<file path="src/rtl/prbs9_ber_checker_sat_counter.sv">
// Saturating up-counter with synchronous clear; holds at all-ones.
module sat_counter #(
   parameter int WIDTH = 32
) (
   input  logic             clk,
   input  logic             rst,
   input  logic             increment,
   input  logic             clear,
   output logic [WIDTH-1:0] value
);

   logic [WIDTH-1:0] value_q, value_d;

   always_comb begin
      value_d = value_q;
      if (clear)
         value_d = '0;
      else if (increment && (value_q != '1))
         value_d = value_q + WIDTH'(1);
   end

   always_ff @(posedge clk) begin
      if (!rst)
         value_q <= '0;
      else
         value_q <= value_d;
   end

   assign value = value_q;

endmodule

</file>
<file path="config.mk">
export PLATFORM = ihp-sg13g2
export DESIGN_NAME = sat_counter
export DESIGN_NICKNAME = d
export VERILOG_FILES = /design/src/rtl/prbs9_ber_checker_sat_counter.sv
export SDC_FILE = /design/constraint.sdc
export NUM_CORES = 1
export LEC_CHECK = 0
export ABC_CLOCK_PERIOD_IN_PS = 1500
export BUFFER_PORTS_ARGS = -buffer_cell sg13g2_buf_4
export CORE_AREA = 20 20 103 123
export DETAILED_ROUTE_END_ITERATION = 7
export DIE_AREA = 0 0 123 143
export GPL_ROUTABILITY_DRIVEN = 0
export HOLD_SLACK_MARGIN = 0.12
export REMOVE_ABC_BUFFERS = 1
export SLEW_MARGIN = 5
export SYNTH_ARGS = -nofsm -noshare
export SYNTH_HDL_FRONTEND = slang
export SYNTH_SLANG_ARGS = --single-unit
</file>
<file path="constraint.sdc">
create_clock -name clk -period 1.5 [get_ports clk]
set_input_delay 0.075 -clock clk [delete_from_list [all_inputs] [get_ports clk]]
set_output_delay 0.075 -clock clk [all_outputs]
set_load 0.05 [all_outputs]
</file>
==> results of run 1 <==
-- synth_stat cells --
library cell	n
dfrbpq_1	32
a21oi_1	20
nor2_1	19
nand4_1	15
o21ai_1	13
nand3_1	12
xnor2_1	10
nand2_1	7
or3_1	7
and2_1	6
inv_1	6
nor3_1	6
and4_1	4
nand2b_1	4
nor4_1	4
nor4_2	4
buf_1	3
mux2_1	3
a21o_1	2
a21oi_2	2
and3_1	2
buf_4	2
a21o_2	1
a221oi_1	1
buf_2	1
nand3b_1	1
nor2b_1	1
nor3_2	1
or2_1	1
or3_2	1
tiehi	1
-- kinds of logic after synthesis --
| family | after synthesis | synth area share [%] |
|---|---|---|
| compound gates | 39 | 11.9 |
| mux | 3 | 1.69 |
| simple gates | 95 | 30.1 |
| other cells | 1 | 0.225 |
| flops | 32 | 48.7 |
| xor+xnor | 10 | 4.51 |
| buf+inv | 12 | 2.87 |
-- layout by cell type, fill, tap and decap left out, types with 3 or more instances in the layout --
cell      netlist  routed
buf_4           2      44
dfrbpq_1       32      32
tiehi           1      32
a21oi_1        20      20
buf_1           3      20
nor2_1         19      19
nand4_1        15      15
o21ai_1        13      13
nand3_1        12      12
xnor2_1        10      10
nand2_1         7       7
or3_1           7       7
and2_1          6       6
nor3_1          6       6
inv_1           6       6
nand2b_1        4       4
nor4_2          4       4
nor4_1          4       4
and4_1          4       4
mux2_1          3       3
-- repair_timing --
action | 4_1_cts | 5_1_grt
endpoints found under the setup margin | 0 | 3
setup buffers | 0 | 2
hold buffers | 2 | 0
endpoints found under the hold margin | 2 | 0
-- power by group --
| group | internal (mW) | total [mW] | switching [mW] |
|---|---|---|---|
| combinational | 0.0134 | 0.0405 | 0.0271 |
| sequential | 1.15 | 1.16 | 0.000513 |
| clock | 0.219 | 0.413 | 0.194 |
-- stage by stage --
step           setup TNS [ps]  total power [mW]  instances  setup WS [ps]
2_1_floorplan            -403              1.19        217          -58.2
3_3_place_gp                0              1.21        271            154
3_5_place_dp                0              1.20        271           74.3
4_1_cts                     0              1.63        282           57.6
5_1_grt                     0              1.66        284           10.6
6_report                    0              1.61        284           77.0
-- path summary, 6_finish.rpt --
kind | to | slack, ps | cells past startpoint
worst max-delay path | value[23] | 80 | 6
worst min-delay path | value[13] | 120 | 3
worst max register to register | value[23] | 80 | 6
worst min register to register | value[31] | 340 | 2
-- layout make-up --
class	instances	area [um^2]	share of cell area (%)
flip-flops and latches	32	1570	37.2
clock buffers	9	131	3.10
repair buffers	58	695	16.5
multi-input cells	147	1550	36.9
inverters	6	32.7	0.776
tie cells	32	232	5.51
-- per-layer routing --
metal / share of wire, % / GRT usage, %
Metal2: 59 / 14.8
Metal3: 40 / 6.91
Metal4: 0.99 / 0
Metal5: 0 / 0
-- critical path, delay by kind of cell, from the launching register on --
family                 cells  cell delay (ps)
buffers and inverters      1              120
muxes                      1              190
DFF                        1              230
and+or+nand+nor            4              760
==> qor.csv, run 1 <==
metric;value;unit
crit_required;1610;ps
cts_buffer_depth;2;
wl_metal2;3.65;mm
end_kind;register;
tightest_slew;275;ps
fin_worst_skew;4.80;ps
cts_buffers;9;
areaGrowthSynthToFinish;30.8;%
yosysSeqAreaShare;48.7;%
die_h;143;um
drive_above_1_share;19.0;%
clk_pin_slew;40;ps
power_density;382;mW/mm^2
finalSetupViolations;0;
status;finished clean;
synth.avg_cell_area;16.8;um^2
yosys_warnings;1;
utilization;51.9;%
slew_viol_final;0;
yosys.area.top_type;dfrbpq_1;
htree_levels;3;
io_buffers;35;
hold_slack;123;ps
rsz0062_at_grt;no;
min_path_type;in2reg;
fin_area;0.00421;mm^2
drt_first_pass_iters;4;
pin_count;36;
netlist_area;0.00322;mm^2
metal4_length;61;um
postRouteAntennaNets;0;
vias;1605;
final_hold_viol_count;0;
dpl-instance-area;0.00403;mm^2
vdd_drop_max;3.20;mV
rows;26;
drc_errors;0;
finalCritPeriodShare;94.9;%
crit_start;value[2];
relSlewSlack;89.0;%
wl_per_cell;21.7;um
cts_resized;0;
hpwlAfterDp;4.78;mm
syn_inst;192;
slowest_delay;260;ps
grt_overflow;0;
crit_fanout;8;
cp_slowest_cell;or3_2;
fanout_violations;0;
coreArea;0.00811;mm^2
nNetsFinal;290;
antenna_cells;0;
clock-sinks;32;
synth_cell_types;31;
min_from;clear;
fin_crit;1420;ps
maxCapViolCount;0;
r2r_start;value[2];
fmax;0.703;GHz
path_cells;nand4_1 -> buf_1 -> or3_2 -> nor4_2 -> mux2_1 -> and2_1;
start_util;39.7;%
start_kind;register;
synth_top_area_share;48.7;%
power.leakage;263;nW
fill_cells;469;
ys_ff_latch;32;
routed_wl;6.15;mm
tap_cells;0;
synth.area.top_cells;dfrbpq_1 (49%), a21oi_1 (5.6%), nand4_1 (5.1%);
die-area;0.0176;mm^2
die-width;123;um
cts_tree;built;
crit_arrival;1540;ps
path_class;reg2reg;
grt_pass1_vias;1519;
clock_latency;230;ps
cts_root_buffer;buf_4;
largest_reg_flops;32;
drt_iter0_drc;93;
grt_antenna_before_repair;0;
viasPerCell;5.65;
route.metal3.wl;2.44;mm
grt_pass1_wl;9.67;mm
grt_usage;5.11;%
grt_max_degree;9;
Power figures use the tool's default switching activity.
==> run 2: changes to the inputs <==
==> constraint.sdc (replaced) <==
create_clock -name clk -period 1.5 [get_ports clk]
set_input_delay 0.225 -clock clk [delete_from_list [all_inputs] [get_ports clk]]
set_output_delay 0.225 -clock clk [all_outputs]
set_load 0.05 [all_outputs]
==> qor.csv, run 2 (synthesized netlist as in run 1, its figures left out) <==
metric;value;unit;change
htree_levels;3;;unchanged
cts_tree;built;;unchanged
start_util;39.7;%;unchanged
fmax;0.731;GHz;was 0.703 GHz
grt_pass1_wl;10.1;mm;was 9.67 mm
utilization;51.5;%;was 51.9%
cts_buffers;9;;unchanged
crit_required;1600;ps;was 1610 ps
fin_crit;1370;ps;was 1420 ps
pin_count;36;;unchanged
drc_errors;0;;unchanged
routed_wl;6.20;mm;was 6.15 mm
p_switching;0.224;mW;was 0.222 mW
power.total;1.61;mW;about the same
cts_buffer_depth;2;;unchanged
hpwlAfterDp;4.79;mm;was 4.78 mm
fin_ws;132;ps;was 77.0 ps
status;finished clean;;unchanged
ctsHoldBuffers;0;;was 2
drive_above_1_share;19.6;%;was 19.0%
p_seq_share;71.8;%;about the same
antenna_cells;0;;unchanged
grt_antenna_before_repair;0;;unchanged
areaGrowthSynthToFinish;29.7;%;was 30.8%
cts_setup_buffers;0;;unchanged
vdd_drop_max;4.42;mV;was 3.20 mV
die-width;123;um;unchanged
largest_reg_flops;32;;unchanged
final_common_cell;buf_4;;unchanged
cts_resized;0;;unchanged
final_hold_viol_count;0;;unchanged
grt_overflow;0;;unchanged
tightest_slew;279;ps;was 275 ps
cts_root_buffer;buf_4;;unchanged
grt_usage;5.18;%;was 5.11%
postRouteAntennaNets;0;;unchanged
path_class;reg2reg;;unchanged
io_buffers;35;;unchanged
grt_max_degree;9;;unchanged
tap_cells;0;;unchanged
fanout_violations;0;;unchanged
slew_viol_final;0;;unchanged
relSlewSlack;88.9;%;was 89.0%
coreArea;0.00811;mm^2;unchanged
drt_first_pass_iters;4;;unchanged
placedCellCount;271;;unchanged
grt_pass1_vias;1571;;was 1,519
power.leakage;259;nW;was 263 nW
switching_share;13.9;%;was 13.8%
fill_cells;495;;was 469
clk_pin_slew;40;ps;about the same
power_density;385;mW/mm^2;was 382 mW/mm^2
final_cell_mix;buf_4 (45), dfrbpq_1 (32), tiehi (32);;was buf_4 (44), dfrbpq_1 (32), tiehi (32)
stdcell_count;281;;was 284
rsz0062_at_grt;no;;unchanged
end_kind;register;;unchanged
crit_arrival;1470;ps;was 1540 ps
die-area;0.0176;mm^2;unchanged
die_h;143;um;unchanged
finalSetupViolations;0;;unchanged
crit_fanout;6;;was 8
min_path_type;in2reg;;unchanged
rows;26;;unchanged
maxCapViolCount;0;;unchanged
wl_per_cell;22.1;um;was 21.7 um
vias;1600;;was 1,605
pwr-share-clk;25.8;%;was 25.7%
finalSetupTns;0;ps;unchanged
finalCritPeriodShare;91.2;%;was 94.9%
viasPerCell;5.69;;was 5.65
clock_latency;220;ps;was 230 ps
clock-sinks;32;;unchanged
p_comb_share;2.4;%;was 2.5%
place_ws;106;ps;was 74.3 ps
nNetsFinal;287;;was 290
start_kind;register;;unchanged
drt_iter0_drc;90;;was 93
fin_worst_skew;3.94;ps;was 4.80 ps
p_int;1.39;mW;about the same
[run 2: path summary, 6_finish.rpt]
| check | start | end | slack, ps | depth (start not counted) |
|---|---|---|---|---|
| worst max-delay path | value[5] | value[7] | 130 | 6 |
| worst min-delay path | increment | value[4] | 210 | 3 |
| worst max register to register | value[5] | value[7] | 130 | 6 |
| worst min register to register | value[4] | value[4] | 320 | 2 |
[run 2: cell type report]
class	instances	area [um^2]	share of cell area (%)
clock buffer	9	131	3.13
tie	32	232	5.56
sequential	32	1570	37.5
inverter	6	32.7	0.782
timing repair buffer	55	662	15.8
multi-input combinational	147	1550	37.2
[run 2: power groups by stage]
stage               clock (mW)  sequential, mW  combinational (mW)
global placement             0            1.17              0.0378
floorplan                    0            1.17              0.0175
global route             0.468            1.15              0.0441
detailed placement           0            1.17              0.0380
CTS                      0.431            1.15              0.0381
finish                   0.415            1.16              0.0387
[run 2: metal layers]
layer,wire length [um],global-route usage [%],share of wire (%)
Metal5,0,0,0
Metal4,99,0,1.6
Metal3,2460,7.05,40
Metal2,3650,14.9,59
[run 2: critical path, cell delays in order (launching register included)]
cell and delay (ps):
dfrbpq_1 230, nand4_1 220, buf_1 140, nor4_2 270, a21oi_2 180, a21o_1 150
a21oi_1 60
[run 2: through the flow]
stage | cell area [um^2] | hold slack, ps
floorplan | 3390 | 348
global placement | 4040 | 315
detailed placement | 4040 | 319
CTS | 4170 | 205
global route | 4180 | 207
finish | 4180 | 215
==> run 3: changes to the inputs <==
Settings changed: RECOVER_POWER set to 100, REMOVE_ABC_BUFFERS 1 to unset.
==> qor.csv, run 3 (synthesized netlist as in run 1, its figures left out) <==
metric;value;unit;change
slew_viol_final;0;;unchanged
fmax;0.724;GHz;was 0.731 GHz
routed_wl;5.96;mm;was 6.20 mm
clk_pin_slew;40;ps;about the same
grt_usage;5.08;%;was 5.18%
die-area;0.0176;mm^2;unchanged
cts_buffers;9;;unchanged
viasPerCell;5.47;;was 5.69
switching_share;13.6;%;was 13.9%
r2r_cells;6;;unchanged
antenna_cells;0;;unchanged
power.total;1.60;mW;was 1.61 mW
postRouteAntennaNets;0;;unchanged
start_util;39.7;%;unchanged
path_cells;nand4_1 -> nor3_2 -> buf_1 -> nand4_1 -> mux2_1 -> and2_1;;was nand4_1 -> buf_1 -> nor4_2 -> a21oi_2 -> a21o_1 -> a21oi_1
utilization;48.6;%;was 51.5%
maxCapViolCount;0;;unchanged
crit_arrival;1490;ps;was 1470 ps
min_path_type;in2reg;;unchanged
vias;1542;;was 1,600
placedCellCount;271;;unchanged
relSlewSlack;87.0;%;was 88.9%
fin_worst_skew;5.11;ps;was 3.94 ps
crit_required;1610;ps;was 1600 ps
grt_pass1_wl;9.63;mm;was 10.1 mm
p_comb_share;2.4;%;about the same
power_density;406;mW/mm^2;was 385 mW/mm^2
r2r_start;value[5];;unchanged
drt_first_pass_iters;4;;unchanged
path_class;reg2reg;;unchanged
nNetsFinal;288;;was 287
pin_count;36;;unchanged
hpwlAfterDp;4.75;mm;was 4.79 mm
p_seq_share;72.1;%;was 71.8%
power.leakage;269;nW;was 259 nW
wl_per_cell;21.1;um;was 22.1 um
p_switching;0.218;mW;was 0.224 mW
drc_errors;0;;unchanged
clock_latency;220;ps;about the same
cp_top_family;simple AND/OR/NAND/NOR gates;;unchanged
path_depth;6;;unchanged
finalCritPeriodShare;92.1;%;was 91.2%
cts_root_buffer;buf_4;;unchanged
p_int;1.39;mW;about the same
path_buf_inv;1;;unchanged
final_common_cell;buf_1;;was buf_4
cp_slowest_cell;nand4_1;;was nor4_2
grt_pass1_vias;1561;;was 1,571
end_kind;register;;unchanged
crit_path_end;value[18];;was value[7]
rsz0062_at_grt;no;;unchanged
dpl-instance-area;0.00405;mm^2;was 0.00404 mm^2
cts_tree;built;;unchanged
rows;26;;unchanged
hold_slack;219;ps;was 215 ps
die_h;143;um;unchanged
htree_levels;3;;unchanged
r2r_end;value[18];;was value[7]
drive_above_1_share;8.16;%;was 19.6%
tap_cells;0;;unchanged
tightest_slew;326;ps;was 279 ps
stdcell_count;282;;was 281
finalSetupViolations;0;;unchanged
clock-sinks;32;;unchanged
vdd_drop_max;5.47;mV;was 4.42 mV
final_cell_mix;buf_1 (47), dfrbpq_1 (32), tiehi (32);;was buf_4 (45), dfrbpq_1 (32), tiehi (32)
areaGrowthSynthToFinish;22.5;%;was 29.7%
pwr-share-clk;25.5;%;was 25.8%
crit_start;value[5];;unchanged
slowest_delay;260;ps;was 270 ps
cp_common_cell;nand4_1;;
fanout_violations;0;;unchanged
drt_iter0_drc;74;;was 90
coreArea;0.00811;mm^2;unchanged
fin_ws;119;ps;was 132 ps
grt_max_degree;9;;unchanged
grt_overflow;0;;unchanged
place_ws;99.7;ps;was 106 ps
finalSetupTns;0;ps;unchanged
largest_reg_flops;32;;unchanged
io_buffers;35;;unchanged
die-width;123;um;unchanged
fin_area;0.00395;mm^2;was 0.00418 mm^2
final_hold_viol_count;0;;unchanged
cts_buffer_depth;2;;unchanged
fin_crit;1380;ps;was 1370 ps
start_kind;register;;unchanged
rrSetupSlack;120;ps;was 130 ps
grt_antenna_before_repair;0;;unchanged
crit_fanout;6;;unchanged
status;finished clean;;unchanged
==> run 3: changes by cell type in the layout (fill, tap and decap cells not counted), sizes merged <==
cell  before  now
buf       64   65
==> run 3: area by class of cell <==
| cell class | count | area [um^2] |
|---|---|---|
| Multi-Input combinational cell | 147 | 1530 |
| Tie cell | 32 | 232 |
| Clock buffer | 9 | 131 |
| Timing Repair Buffer | 56 | 455 |
| Sequential cell | 32 | 1570 |
| Fill cell | 501 | 4170 |
| Inverter | 6 | 32.7 |
==> run 3: worst min-delay path by stage <==
stage,depth (start not counted),endpoint,startpoint
after floorplan,2,value[4],increment
after global placement,2,value[4],value[4]
after detailed placement,2,value[4],value[4]
after CTS,3,value[4],increment
after global routing,3,value[4],increment
final,3,value[4],increment
==> run 3: routing by layer <==
| layer | routed length [um] | vias to the layer above | global-route usage (%) |
|---|---|---|---|
| Metal4 | 48 | 0 | 0 |
| Metal2 | 3410 | 652 | 13.6 |
| Metal3 | 2500 | 8 | 7.60 |
| Metal1 | - | 882 | - |
| Metal5 | 0 | - | 0 |
==> run 3: power groups by stage <==
stage | Combinational (mW) | Clock, mW | Sequential, mW
floorplan | 0.0190 | 0 | 1.17
detailed placement | 0.0394 | 0 | 1.17
finish | 0.0387 | 0.409 | 1.16
CTS | 0.0397 | 0.424 | 1.16
global placement | 0.0394 | 0 | 1.17
global route | 0.0444 | 0.456 | 1.15
==> run 3: worst register-to-register path: cells and delay by family, from the launching register on <==
kind	cells	stage delay, ps
muxes	1	170
buffers and inverters	1	150
DFF	1	230
and+or+nand+nor	4	710
==> run 3: repair_timing <==
item                       CTS  global route
resized for setup            0             0
setup buffers                0             2
setup endpoints to repair    0             3
hold buffers                 0             0
hold endpoints to repair     0             0
